$ cat src/rtl/configs.v
`ifndef CONFIGS_V
`define CONFIGS_V

// Shared datapath widths for the core.
`define WORD_LEN          32
`define ADDRESS_LEN       32

// Default depth of the fetch-to-decode queue.
`define FETCH_QUEUE_DEPTH 2

`endif

$ cat src/rtl/instruction_fetch_unit_pkg.sv
// Purpose: shared types and constants for the instruction fetch unit.
// Latency: n/a (declarations only).
// Backpressure: n/a.
`include "configs.v"

package instruction_fetch_unit_pkg;

    localparam int ADDR_W              = `ADDRESS_LEN;
    localparam int WORD_W              = `WORD_LEN;
    localparam int DEFAULT_QUEUE_DEPTH = `FETCH_QUEUE_DEPTH;

    localparam logic [ADDR_W-1:0] PC_STEP = ADDR_W'(4);

    // One fetched instruction together with its sequential successor address.
    typedef struct packed {
        logic [WORD_W-1:0] instruction;
        logic [ADDR_W-1:0] pc_plus4;
    } fetch_entry_t;

    // Force an address onto a word boundary.
    function automatic logic [ADDR_W-1:0] align_word(input logic [ADDR_W-1:0] addr);
        return addr & ~ADDR_W'(3);
    endfunction

endpackage

$ cat src/rtl/instruction_fetch_unit_fetch_queue.sv
// Purpose: in-order FIFO of fetched entries between the PC stage and decode.
// Latency: an entry pushed on edge N is visible at head_data after edge N.
// Backpressure: caller must only push when not full (or popping); flush wins over push/pop.
//
// Ports: clk, rst (async, active-high); push/push_data write at the tail;
// pop retires the head; flush empties the queue; head_data is zero when empty;
// count is the number of valid entries.
`include "configs.v"

module fetch_queue
    import instruction_fetch_unit_pkg::*;
#(
    parameter int DEPTH = DEFAULT_QUEUE_DEPTH
) (
    input  logic                     clk,
    input  logic                     rst,
    input  logic                     push,
    input  logic                     pop,
    input  logic                     flush,
    input  fetch_entry_t             push_data,
    output fetch_entry_t             head_data,
    output logic [$clog2(DEPTH):0]   count
);

    localparam int PW = $clog2(DEPTH);

    fetch_entry_t    mem [DEPTH];
    logic [PW-1:0]   wr_ptr;
    logic [PW-1:0]   rd_ptr;

    // Storage carries no reset; validity is tracked solely by count.
    always_ff @(posedge clk) begin
        if (push && !flush) begin
            mem[wr_ptr] <= push_data;
        end
    end

    // DEPTH is a power of two, so pointer overflow is the modulo wrap.
    always_ff @(posedge clk or posedge rst) begin
        if (rst) begin
            wr_ptr <= '0;
            rd_ptr <= '0;
            count  <= '0;
        end else if (flush) begin
            wr_ptr <= '0;
            rd_ptr <= '0;
            count  <= '0;
        end else begin
            if (push) begin
                wr_ptr <= wr_ptr + 1'b1;
            end
            if (pop) begin
                rd_ptr <= rd_ptr + 1'b1;
            end
            case ({push, pop})
                2'b10:   count <= count + 1'b1;
                2'b01:   count <= count - 1'b1;
                default: count <= count;
            endcase
        end
    end

    assign head_data = (count != '0) ? mem[rd_ptr] : '0;

endmodule

$ cat src/rtl/instruction_fetch_unit.sv
// Purpose: PC register plus fetch queue feeding decode; branches redirect and flush.
// Latency: word at imem_address appears on out_* one cycle after it is fetched into an empty queue.
// Backpressure: out_valid/out_ready handshake; fetch stalls (PC holds) while the queue is full and not draining.
//
// Ports: clk, rst (async, active-high); branch_taken/branch_address redirect from execute;
// imem_address/imem_instruction form a combinational memory read; out_valid/out_ready/
// out_instruction/out_pc_plus4 present the oldest fetched entry to decode.
`include "configs.v"

module instruction_fetch_unit
    import instruction_fetch_unit_pkg::*;
#(
    parameter int                QUEUE_DEPTH = DEFAULT_QUEUE_DEPTH,
    parameter logic [ADDR_W-1:0] RESET_PC    = '0
) (
    input  logic                      clk,
    input  logic                      rst,
    input  logic                      branch_taken,
    input  logic [`ADDRESS_LEN-1:0]   branch_address,
    output logic [`ADDRESS_LEN-1:0]   imem_address,
    input  logic [`WORD_LEN-1:0]      imem_instruction,
    output logic                      out_valid,
    input  logic                      out_ready,
    output logic [`WORD_LEN-1:0]      out_instruction,
    output logic [`ADDRESS_LEN-1:0]   out_pc_plus4
);

    localparam int CW = $clog2(QUEUE_DEPTH) + 1;

    logic [ADDR_W-1:0] pc;
    logic [CW-1:0]     count;
    logic              push;
    logic              pop;
    fetch_entry_t      new_entry;
    fetch_entry_t      head;

    assign imem_address = pc;
    assign out_valid    = (count != '0);

    // A redirect discards everything, so neither pop nor push happens that cycle.
    assign pop  = out_valid && out_ready && !branch_taken;
    assign push = !branch_taken && ((count < CW'(QUEUE_DEPTH)) || pop);

    assign new_entry.instruction = imem_instruction;
    assign new_entry.pc_plus4    = pc + PC_STEP;

    always_ff @(posedge clk or posedge rst) begin
        if (rst) begin
            pc <= RESET_PC;
        end else if (branch_taken) begin
            pc <= align_word(branch_address);
        end else if (push) begin
            pc <= pc + PC_STEP;
        end
    end

    fetch_queue #(
        .DEPTH (QUEUE_DEPTH)
    ) u_fetch_queue (
        .clk       (clk),
        .rst       (rst),
        .push      (push),
        .pop       (pop),
        .flush     (branch_taken),
        .push_data (new_entry),
        .head_data (head),
        .count     (count)
    );

    assign out_instruction = head.instruction;
    assign out_pc_plus4    = head.pc_plus4;

endmodule

$ cat config.mk
export PLATFORM = ihp-sg13g2
export DESIGN_NAME = instruction_fetch_unit
export DESIGN_NICKNAME = d
export VERILOG_FILES = /design/src/rtl/instruction_fetch_unit_pkg.sv /design/src/rtl/instruction_fetch_unit_fetch_queue.sv /design/src/rtl/instruction_fetch_unit.sv
export VERILOG_INCLUDE_DIRS = /design/src /design/src/rtl
export SDC_FILE = /design/constraint.sdc
export NUM_CORES = 1
export LEC_CHECK = 0
export BUFFER_PORTS_ARGS = -buffer_cell sg13g2_buf_2
export CAP_MARGIN = 20
export CORE_MARGIN = 17
export CORE_UTILIZATION = 61
export DETAILED_ROUTE_END_ITERATION = 16
export PLACE_DENSITY = 0.89
export SYNTH_ARGS = -nofsm -noshare
export SYNTH_HDL_FRONTEND = slang
export SYNTH_HIERARCHICAL = 1
export SYNTH_SLANG_ARGS = --single-unit
$ cat constraint.sdc
create_clock -name clk -period 3.9 [get_ports clk]
set_input_delay 0.195 -clock clk [delete_from_list [all_inputs] [get_ports clk]]
set_output_delay 0.195 -clock clk [all_outputs]
set_load 0.005 [all_outputs]
After elaboration in Yosys (flattened, before gate mapping)
Memory sizes are Yosys's and may differ from the RTL's.
Cells that the tools add are included.
Storage, ports and cells
  flip-flop bits (word level): 36
  latch bits: 0
  bits in writable memories: 128
  memory bits (read-only): 0
  bits of input ports: 68
  logic and storage cells: 34
  memories kept: 1
Operators by class
  $add $sub $neg: 5
  multiply operators: 0
  divide/modulo/power cells: 0
  order comparisons: 1
  equal/unequal tests: 2
  shift operators: 0
  multiplexer cells: 11
  bitwise gates (word level): 0
  reduce and logical (&&, ||, !) cells: 10
Memories
  u_fetch_queue.mem: words 2, width 64, rd ports 1, clocked after memory_dff 0, write ports 1, line instruction_fetch_unit_fetch_queue.sv:27  | fetch_entry_t mem [DEPTH];
Operators by type and width (count)
  32-bit two-way mux: 2
  64-bit two-way mux: 1
  32-bit by 3-bit adder with 32-bit output, second input constant: 1
  1-bit two-way mux: 6
  2-bit nonzero test: 3
  1-bit logical AND: 4
  2-bit one-hot mux with 2 select lines: 1
  3-bit nonzero test: 1
  1-bit adder, second input constant: 2
  2-bit by 1-bit adder with 2-bit output, second input constant: 1
  2-bit by 1-bit == test with 1-bit output, second input constant: 1
  2-bit == test, second input constant: 1
  2-bit < comparator, second input constant: 1
  2-bit two-way mux: 1
  2-bit by 1-bit subtractor with 2-bit output, second input constant: 1
  1-bit logical NOT: 1
  1-bit logical OR: 1

Depth between registers and ports, before layout
Gate-level depths: netlist (run 1).
  word-level depth: 8
  gate-level depth with buffers: 9
  depth with buffers taken out: 6

Modules after synthesis
Netlist (run 1), hierarchy kept.
By module, submodules not included
  fetch_queue: times used 1, cells each 509, area each 11463.3 sq um
  instruction_fetch_unit: times used 1, cells each 263, area each 3901.0 sq um

Least setup slack after synthesis (run 1)
Ideal clock, no wire load.
  path kind: register to register
  start: register pc[2] (netlist: imem_address[2])
  end: memory u_fetch_queue/mem[1][31] (netlist bit)
  arrival time: 1.286 ns
  required time: 3.778 ns
  slack: 2.492 ns
  cell stages (with the launch flop): 8
  clock period less this slack: 1.408 ns
  cells stage by stage: dfrbpq_1 nand4_1 or2_2 buf_4 nor3_2 nand4_1 xnor2_1 mux2_1
RTL lines
  start: declaration: line instruction_fetch_unit.sv:30  | logic [ADDR_W-1:0] pc;
  start signal: assignment: line instruction_fetch_unit.sv:51  | pc <= align_word(branch_address);
  start signal: assignment: line instruction_fetch_unit.sv:53  | pc <= pc + PC_STEP;
  end: declaration: line instruction_fetch_unit_fetch_queue.sv:27

Worst setup path after layout (run 1)
  start: register u_fetch_queue.rd_ptr
  end: output out_instruction[6]
Between the ends
  cells in the longest elaborated chain, start to end: 2
Ends and longest elaborated chain
  start: declaration: line instruction_fetch_unit_fetch_queue.sv:29  | logic [PW-1:0] rd_ptr;
  start signal: assignment: line instruction_fetch_unit_fetch_queue.sv:53  | rd_ptr <= rd_ptr + 1'b1;
  memory 2 x 64 bit
  64-bit two-way mux: line instruction_fetch_unit_fetch_queue.sv:63  | assign head_data = (count != '0) ? mem[rd_ptr] : '0;
  end: declaration: line instruction_fetch_unit.sv:24  | output logic [`WORD_LEN-1:0] out_instruction,
No other way between the ends.

==> impl_metrics.json, run 1 <==
{
  "insertion_delay_ps": 370,
  "die_w_um": 193,
  "hpwl_um": 21100,
  "endpoint_kind": "primary output",
  "cellPowerDensity_nw_per_um2": 300,
  "drc": 0,
  "wl_metal4_um": 702,
  "synthDistinctLibCells": 34,
  "dpl_cell_area_um2": 17300,
  "route.metal3.wl_um": 12300,
  "highest_layer": "Metal4",
  "die-height_um": 193,
  "critical_path_class": "reg -> out",
  "num-nets-final": 1240,
  "pwr-share-seq_pct": 53.9,
  "n_tap_cell": 0,
  "cts.reportedPaths.clkPinSlew_ps": 30,
  "drt_wl_total_um": 29900,
  "postRouteAntennaNets": 0,
  "dr.pass1.iters": 5,
  "gp_congestion": 0.542,
  "initial_core_util_pct": 62.6,
  "htree_num_levels": 5,
  "violations": "fanout limit",
  "placed_cells": 1079,
  "antenna_found_initial": 0,
  "hold_viol": 0,
  "core-area_um2": 24500,
  "clockRootBuffer": "buf_8",
  "pwr-share-comb_pct": 16.0,
  "grt_pass1_wl_um": 45200,
  "drv_cap": 0,
  "ios": 165,
  "wirelength_metal2_um": 16900,
  "pwr-share-clk_pct": 30.1,
  "grt_max_degree": 17,
  "tightest_slew_ps": 459,
  "syn-cell-area_um2": 15400,
  "grt_pass1_vias": 6596,
  "internal_power_mw": 4.68,
  "rows": 41,
  "synth_warnings": 4,
  "worstPathArrival_ps": 1910,
  "post-cts-setup-buffers": 0,
  "synthFlopType": "dfrbpq_1",
  "slew_headroom_pct": 81.7,
  "swShare_pct": 19.8,
  "status": "finished with violations",
  "setup_viol": 0,
  "viasPerCell": 5.52,
  "yosysTopAreaCell": "dfrbpq_1",
  "worstPathRequired_ps": 3700,
  "stdcell_area_um2": 19500,
  "seq_area_frac_synth_pct": 51.7,
  "p_leak_nw": 492,
  "syn-instance-count": 772,
  "drtIter0Drc": 392,
  "period_needed_ps": 2110,
  "regArea_um2": 7940,
  "syn_to_final_growth_pct": 26.7,
  "multi_input_area_um2": 6370,
  "grt_use_total_pct": 10.6,
  "ctsLongestPathBuffers": 3,
  "yosysMostFrequentCell": "dfrbpq_1",
  "post_drt_wl_per_cell_um": 25.5,
  "setup_tns_ps": 0,
  "grt_setup_unrepaired": "no",
  "grt-ovfl-total": 0,
  "cts_tree": "built",
  "drive_gt1_share_pct": 18.7,
  "peakVddDrop_mv": 8.59,
  "worstRegToRegCells": 8,
  "finClkSkew_ps": 5.20,
  "period_share_pct": 54.1,
  "hold_depth": 2,
  "dieArea_um2": 37100,
  "routed-via-count": 6474,
  "port_buffers": 160,
  "synth_top_area_share_pct": 51.7,
  "reg2reg_slack_ps": 1820,
  "hold_class": "in -> reg",
  "max_freq_mhz": 474,
  "numCtsBuffers": 49,
  "fill_cells": 861,
  "cts_resized": 0,
  "maxSlewViolCount": 0,
  "num_antenna_cells": 0,
  "drv_fanout": 1,
  "ys_seq_elements": 162,
  "clkSinkCount": 162,
  "p_sw_mw": 1.16,
  "synthTopCellsByArea": "dfrbpq_1 (52%), mux2_1 (15%), nand2_1 (5.2%), buf_16 (3.8%), nand2b_1 (3.8%)",
  "crit_path_start_kind": "flip-flop",
  "ys_top_cells_by_count": "dfrbpq_1 (162), mux2_1 (126), nand2_1 (111)",
  "avgSynthCellArea_um2": 19.9,
  "cp_max_fo": 8,
  "finalNonFillerCells": 1172
}
## placed cells by master, fill, tap and decap left out, types with 4 or more instances in the layout
cell	Yosys	layout
nand4_1	8	8
buf_2	14	160
dlygate4sd3_1	0	42
tiehi	1	128
dfrbpq_1	162	162
a21oi_1	64	64
nand3_1	13	13
nor4_1	6	6
xnor2_1	40	40
buf_16	13	16
xor2_1	23	23
nand2b_1	65	65
o21ai_1	29	29
mux2_1	126	126
buf_1	18	69
nor3_1	13	13
nand2_1	111	111
inv_1	6	8
tielo	1	6
mux2_2	4	4
buf_8	4	33
nor2b_1	4	4
nor2_1	23	23
## repair_timing
| item | 4_1_cts | 5_1_grt |
|---|---|---|
| hold buffers | 29 | 13 |
| hold endpoints to repair | 29 | 18 |
| setup endpoints to repair | 0 | 0 |
## worst paths after layout
| check | startpoint | endpoint |
|---|---|---|
| worst max-delay path | u_fetch_queue/rd_ptr$_DFFE_PP0P_ | out_instruction[6] |
| worst min-delay path | imem_instruction[12] | u_fetch_queue/mem[0][44]$_DFFE_PP_ |
| worst max register to register | u_fetch_queue/count[1]$_DFFE_PP0P_ | u_fetch_queue/mem[0][58]$_DFFE_PP_ |
| worst min register to register | u_fetch_queue/mem[1][3]$_DFFE_PP_ | u_fetch_queue/mem[1][3]$_DFFE_PP_ |
| max in group asynchronous | rst | imem_address[31]$_DFFE_PP0P_ |
| min in group asynchronous | rst | imem_address[10]$_DFFE_PP0P_ |
## cell families (layout without fill, tap and decap cells)
logic type             Yosys count  after routing  share of synthesized area, %
AND/OR/NAND/NOR                261            261                          14.5
flip-flops                     162            162                          51.7
other                            2            134                        0.0945
XOR/XNOR                        63             63                          5.95
buffers and inverters           60            328                          6.81
multiplexers                   130            130                          15.4
AO/OA/AOI/OAI                   94             94                          5.56
## worst max-delay path, cell delays in order (launching register included)
cell,delay (ps)
dfrbpq_1,260
buf_1,150
buf_1,170
buf_1,160
buf_1,150
buf_1,170
buf_1,170
nand2_1,90
a21oi_1,100
buf_2,110
## power groups by stage
stage	combinational, mW	sequential (mW)	clock [mW]
after global placement	0.861	3.14	0
after floorplan	0.634	3.09	0
final	0.935	3.15	1.76
after detailed placement	0.886	3.16	0
after CTS	0.923	3.15	1.77
after global routing	1.03	3.19	1.85
## routing by layer
layer	vias to the layer above	GRT usage, %
Metal1	3415	-
Metal2	2920	27.8
Metal3	139	15.8
Metal4	0	0
Metal5	-	0
## flip-flops by register name, summed over array words and instances (netlist names)
register,flops
u_fetch_queue/mem,128
u_fetch_queue/rd_ptr,1
imem_address,30
u_fetch_queue/wr_ptr,1
u_fetch_queue/count,2
## layout make-up
| class | count | share of cell area (%) |
|---|---|---|
| Clock buffer | 49 | 7.73 |
| Clock inverter | 2 | 0.0559 |
| Inverter | 6 | 0.168 |
| Multi-Input combinational cell | 548 | 32.7 |
| Sequential cell | 162 | 40.8 |
| Tie cell | 134 | 5.00 |
| Timing Repair Buffer | 271 | 13.6 |
## through the flow
| stage | power, mW | utilization [%] | worst slack (ps) | hold slack, ps |
|---|---|---|---|---|
| 3_5_place_dp | 4.05 | 70.3 | 1820 | 310 |
| 3_3_place_gp | 4.00 | 70.3 | 1850 | 308 |
| 2_1_floorplan | 3.72 | - | 2490 | 294 |
| 5_1_grt | 6.07 | 79.3 | 1620 | 2.23 |
| 6_report | 5.84 | 79.3 | 1790 | 28.6 |
| 4_1_cts | 5.85 | 78.4 | 1770 | 0.0269 |
Power figures use the tool's default switching activity.
==> run 2, diff against run 1 <==
- CORE_UTILIZATION: 61 -> 57
- PLACE_DENSITY: 0.89 -> 0.84
- clock period: 3.9 -> 2 ns (I/O delays scaled with it)
==> run 2 against run 1 <==
  * The run still ends with fanout limit unresolved
  * Sequential power is 95% higher
  * Non-clock buffer count grew 41
  * Combinational power up 100%
  * Largest power group unchanged
  * Count of clock-buffer cells in the layout unchanged
  * Design area rose by 2.5%
  * Clock skew grew 1.9 ps
  * Register-to-register slack got worse by 1500 ps
  * First-iteration DRC count shrank 14%
  * Largest cell class unchanged
  * Highest routed layer unchanged
  * Critical endpoint is now out_instruction[9]
  * Utilization is 2.5 points lower
  * Clock power rose by 95%
==> impl_metrics.json, run 2 (same netlist as run 1, synthesis figures left out) <==
{
  "status": "finished with violations",
  "violations": "fanout limit",
  "multi_input_area_um2": 6370,
  "setup_tns_ps": 0,
  "cellPowerDensity_nw_per_um2": 573,
  "peakVddDrop_mv": 7.15,
  "tightest_slew_ps": 471,
  "endpoint_kind": "primary output",
  "num_antenna_cells": 0,
  "gp_congestion": 0.556,
  "ios": 165,
  "cp_top_family": "buffers and inverters",
  "rows": 42,
  "insertion_delay_ps": 370,
  "cts.reportedPaths.clkPinSlew_ps": 30,
  "cp_max_fo": 8,
  "cts_tree": "built",
  "p_leak_nw": 552,
  "grt-ovfl-total": 0,
  "routed-via-count": 6513,
  "drtIter0Drc": 338,
  "worstRegToRegCells": 7,
  "grt_pass1_wl_um": 46900,
  "largest-register": "u_fetch_queue/mem",
  "period_needed_ps": 1670,
  "dieArea_um2": 39300,
  "critical_path.max_stage_delay_ps": 250,
  "n_tap_cell": 0,
  "hpwl_um": 21600,
  "grt_pass1_vias": 6861,
  "crit_chain": "buf_2 -> buf_1 -> buf_1 -> buf_1 -> nand2b_1 -> a21oi_1 -> buf_2",
  "grt_setup_unrepaired": "no",
  "r2r_end": "u_fetch_queue/mem[1][31]$_DFFE_PP_",
  "core-area_um2": 26000,
  "highest_layer": "Metal4",
  "syn_to_final_growth_pct": 29.8,
  "numCtsBuffers": 49,
  "largest_reg_flops": 128,
  "reg2reg_slack_ps": 340,
  "hold_class": "in -> async",
  "clockRootBuffer": "buf_8",
  "slew_headroom_pct": 81.2,
  "postRouteAntennaNets": 0,
  "drv_fanout": 1,
  "grt_max_degree": 17,
  "ctsLongestPathBuffers": 3,
  "grt_use_total_pct": 10.4,
  "port_buffers": 160,
  "dr.pass1.iters": 4,
  "antenna_found_initial": 0,
  "path_buf_inv": 5,
  "post_drt_wl_per_cell_um": 25.1,
  "route.metal3.wl_um": 12600,
  "r2r_start": "imem_address[6]$_DFFE_PP0P_",
  "wl_metal4_um": 717,
  "crit_top_cell": "buf_1",
  "cpMaxStageDelayCell": "dfrbpq_1",
  "final_cell_mix": "buf_2 (165), dfrbpq_1 (162), tiehi (128), mux2_1 (126), nand2_1 (111)",
  "worstPathArrival_ps": 1570,
  "die_w_um": 198,
  "htree_num_levels": 5,
  "cts_resized": 0,
  "crit_path_start_kind": "flip-flop",
  "setup_viol": 0,
  "period_share_pct": 83.5,
  "power_mw": 11.4,
  "initial_core_util_pct": 59.1,
  "wirelength_metal2_um": 17100,
  "die-height_um": 198,
  "worstPathRequired_ps": 1900,
  "viasPerCell": 5.37,
  "num-nets-final": 1281,
  "drc": 0,
  "final_common_cell": "buf_2",
  "clkSinkCount": 162,
  "maxSlewViolCount": 0,
  "critical_path_class": "reg -> out",
  "regArea_um2": 7940,
  "drt_wl_total_um": 30500,
  "finClkSkew_ps": 7.11,
  "hold_viol": 0,
  "fill_cells": 1004,
  "drive_gt1_share_pct": 18.5,
  "drv_cap": 0,
  "max_freq_mhz": 599
}
-- run 2: worst max-delay path by stage --
| stage | start | end | slack [ps] | depth (start not counted) |
|---|---|---|---|---|
| after global routing | imem_address[6]$_DFFE_PP0P_ | u_fetch_queue/mem[1][31]$_DFFE_PP_ | 150 | 7 |
| after CTS | imem_address[6]$_DFFE_PP0P_ | u_fetch_queue/mem[1][31]$_DFFE_PP_ | 320 | 7 |
| after global placement | u_fetch_queue/count[1]$_DFFE_PP0P_ | u_fetch_queue/mem[1][45]$_DFFE_PP_ | 400 | 6 |
| final | u_fetch_queue/rd_ptr$_DFFE_PP0P_ | out_instruction[9] | 330 | 7 |
| after detailed placement | u_fetch_queue/count[1]$_DFFE_PP0P_ | u_fetch_queue/mem[1][41]$_DFFE_PP_ | 370 | 6 |
| after floorplan | imem_address[2]$_DFFE_PP0P_ | u_fetch_queue/mem[1][31]$_DFFE_PP_ | 590 | 7 |
-- run 2: cell type report --
cell class / instances / share of cell area, %
clock buffer: 49 / 7.54
clock inverter: 2 / 0.0546
inverter: 6 / 0.164
timing repair buffer: 312 / 15.7
sequential: 162 / 39.8
multi-input combinational: 548 / 31.9
tie: 134 / 4.87
-- run 2: routing by layer --
metal	global-route usage, %	vias up
Metal1	-	3496
Metal2	27.1	2898
Metal3	15.7	119
Metal4	0.113	0
Metal5	0	-
-- run 2: where the power goes --
part	internal, mW	switching (mW)	total (mW)
registers	5.72	0.414	6.14
logic	1.07	0.793	1.87
clock network	2.37	1.06	3.43
-- run 2: repair_timing --
item,4_1_cts,5_1_grt
hold buffers,62,0
setup endpoints to repair,0,0
setup buffers,0,0
hold endpoints to repair,94,0
-- run 2: stage by stage --
step	setup slack [ps]	area [um2]	hold slack, ps	utilization, %	cells
global placement	402	17400	266	67.0	1100
floorplan	592	16300	199	-	904
finish	330	19900	39.3	76.8	1213
global route	149	19900	28.1	76.8	1213
detailed placement	374	17400	266	67.0	1100
CTS	322	19900	27.4	76.8	1213
==> run 3, diff against run 2 <==
- clock period: 2 -> 1.55 ns (I/O delays scaled with it)
==> run 3 against run 2 <==
  * The flow still finishes with violations (fanout limit)
  * Worst setup slack worse by 240 ps
  * Critical path type is now reg -> reg
  * Routed wire length up 0.79%
  * Non-clock buffer count up 9
  * Utilization up 0.62 points
  * Critical path depth unchanged
  * Largest power group unchanged
  * Critical endpoint is now u_fetch_queue/mem[0][52]$_DFFE_PP_
  * First-iteration DRC count up 15%
==> impl_metrics.json, run 3 (same netlist as run 1, synthesis figures left out) <==
{
  "highest_layer": "Metal4",
  "worstRegToRegCells": 7,
  "clkSinkCount": 162,
  "largest_reg_flops": 128,
  "initial_core_util_pct": 59.1,
  "post_drt_wl_per_cell_um": 25.1,
  "endpoint_kind": "flip-flop",
  "worstPathArrival_ps": 1700,
  "insertion_delay_ps": 370,
  "r2r_end": "u_fetch_queue/mem[0][52]$_DFFE_PP_",
  "finish.utilization_pct": 77.4,
  "n_tap_cell": 0,
  "gp_congestion": 0.559,
  "maxSlewViolCount": 0,
  "cellPowerDensity_nw_per_um2": 738,
  "grt_pass1_wl_um": 47400,
  "setup_viol": 0,
  "hold_class": "in -> async",
  "tightest_slew_ps": 290,
  "hold_viol": 0,
  "reg2reg_slack_ps": 90,
  "grt_max_degree": 17,
  "drt_wl_total_um": 30700,
  "num_antenna_cells": 0,
  "violations": "fanout limit",
  "drtIter0Drc": 389,
  "critical_path_class": "reg -> reg",
  "syn_to_final_growth_pct": 30.9,
  "setup_tns_ps": 0,
  "htree_num_levels": 5,
  "die_w_um": 198,
  "slew_headroom_pct": 88.4,
  "crit_path_start_kind": "flip-flop",
  "ios": 165,
  "die-height_um": 198,
  "viasPerCell": 5.39,
  "final_cell_mix": "buf_2 (172), dfrbpq_1 (158), tiehi (128), mux2_1 (126), nand2_1 (111)",
  "rows": 42,
  "wirelength_metal2_um": 17100,
  "grt_pass1_vias": 6920,
  "crit_end": "u_fetch_queue/mem[0][52]$_DFFE_PP_",
  "max_freq_mhz": 686,
  "drc": 0,
  "drive_gt1_share_pct": 19.9,
  "grt_use_total_pct": 10.4,
  "final_common_cell": "buf_2",
  "postRouteAntennaNets": 0,
  "ctsLongestPathBuffers": 3,
  "numCtsBuffers": 49,
  "clockRootBuffer": "buf_8",
  "grt-ovfl-total": 0,
  "dieArea_um2": 39300,
  "status": "finished with violations",
  "finClkSkew_ps": 4.90,
  "dpl_cell_area_um2": 17600,
  "worstPathRequired_ps": 1790,
  "power_mw": 14.8,
  "setup.worst_path.start": "u_fetch_queue/count[1]$_DFFE_PP0P_",
  "p_leak_nw": 551,
  "num-nets-final": 1290,
  "whs_ps": 25.5,
  "dr.pass1.iters": 4,
  "r2r_start": "u_fetch_queue/count[1]$_DFFE_PP0P_",
  "cts_tree": "built",
  "hpwl_um": 22000,
  "peakVddDrop_mv": 28.0,
  "drv_fanout": 1,
  "period_needed_ps": 1460,
  "port_buffers": 160,
  "wl_metal4_um": 693,
  "largest-register": "u_fetch_queue/mem",
  "cts.reportedPaths.clkPinSlew_ps": 30,
  "stdcell_area_um2": 20100,
  "core-area_um2": 26000,
  "period_share_pct": 94.1,
  "cp_max_fo": 8,
  "route.metal3.wl_um": 12900,
  "drv_cap": 0,
  "routed-via-count": 6581,
  "antenna_found_initial": 0
}
## run 3: changes by cell type in the layout (fill, tap and decap cells not counted)
cell,before,now
dfrbpq_2,0,4
buf_1,85,79
buf_4,0,6
dfrbpq_1,162,158
buf_8,33,35
buf_2,165,172
## run 3: how the worst min path moves through the flow
stage,start,to,slack [ps],cells after the start
after global routing,rst,u_fetch_queue/count[1]$_DFFE_PP0P_,20,2
after CTS,rst,u_fetch_queue/count[1]$_DFFE_PP0P_,7,2
after detailed placement,branch_address[4],imem_address[4]$_DFFE_PP0P_,240,3
after floorplan,branch_address[20],imem_address[20]$_DFFE_PP0P_,180,2
after global placement,branch_address[17],imem_address[17]$_DFFE_PP0P_,240,3
final,rst,u_fetch_queue/count[1]$_DFFE_PP0P_,30,2
## run 3: per-layer routing
metal / GRT usage [%] / vias to the layer above
Metal1: - / 3502
Metal2: 27.0 / 2980
Metal3: 16.0 / 99
Metal4: 0 / 0
Metal5: 0 / -
## run 3: stage by stage
stage / instances / setup WS, ps
6_report: 1222 / 92.0
5_1_grt: 1222 / -5.86
4_1_cts: 1220 / 7.95
3_5_place_dp: 1107 / 103
3_3_place_gp: 1107 / 137
2_1_floorplan: 904 / 142
## run 3: critical path, stage by stage (launching register included)
cell and delay, ps:
dfrbpq_1 220, nor2b_1 110, nor2_1 180, inv_1 80, nor3_2 180, buf_4 200, buf_4 150, mux2_1 190
## run 3: repair_timing
item                                    CTS  global route
setup buffers                             0             2
gates resized for setup                   0             9
endpoints found under the setup margin    0            33
hold buffers                             62             0
endpoints found under the hold margin    94             0
## run 3: report_power, final
group | internal (mW) | switching (mW)
logic | 1.41 | 1.06
registers | 7.39 | 0.535
clock network | 3.06 | 1.38
total | 11.9 | 2.98
## run 3: area by class of cell
type                            count  area (um2)
Clock buffer                       49        1500
Clock inverter                      2        10.9
Fill cell                         971        5880
Inverter                            6        32.7
Multi-Input combinational cell    548        6370
Sequential cell                   162        7940
Tie cell                          134         973
Timing Repair Buffer              321        3280
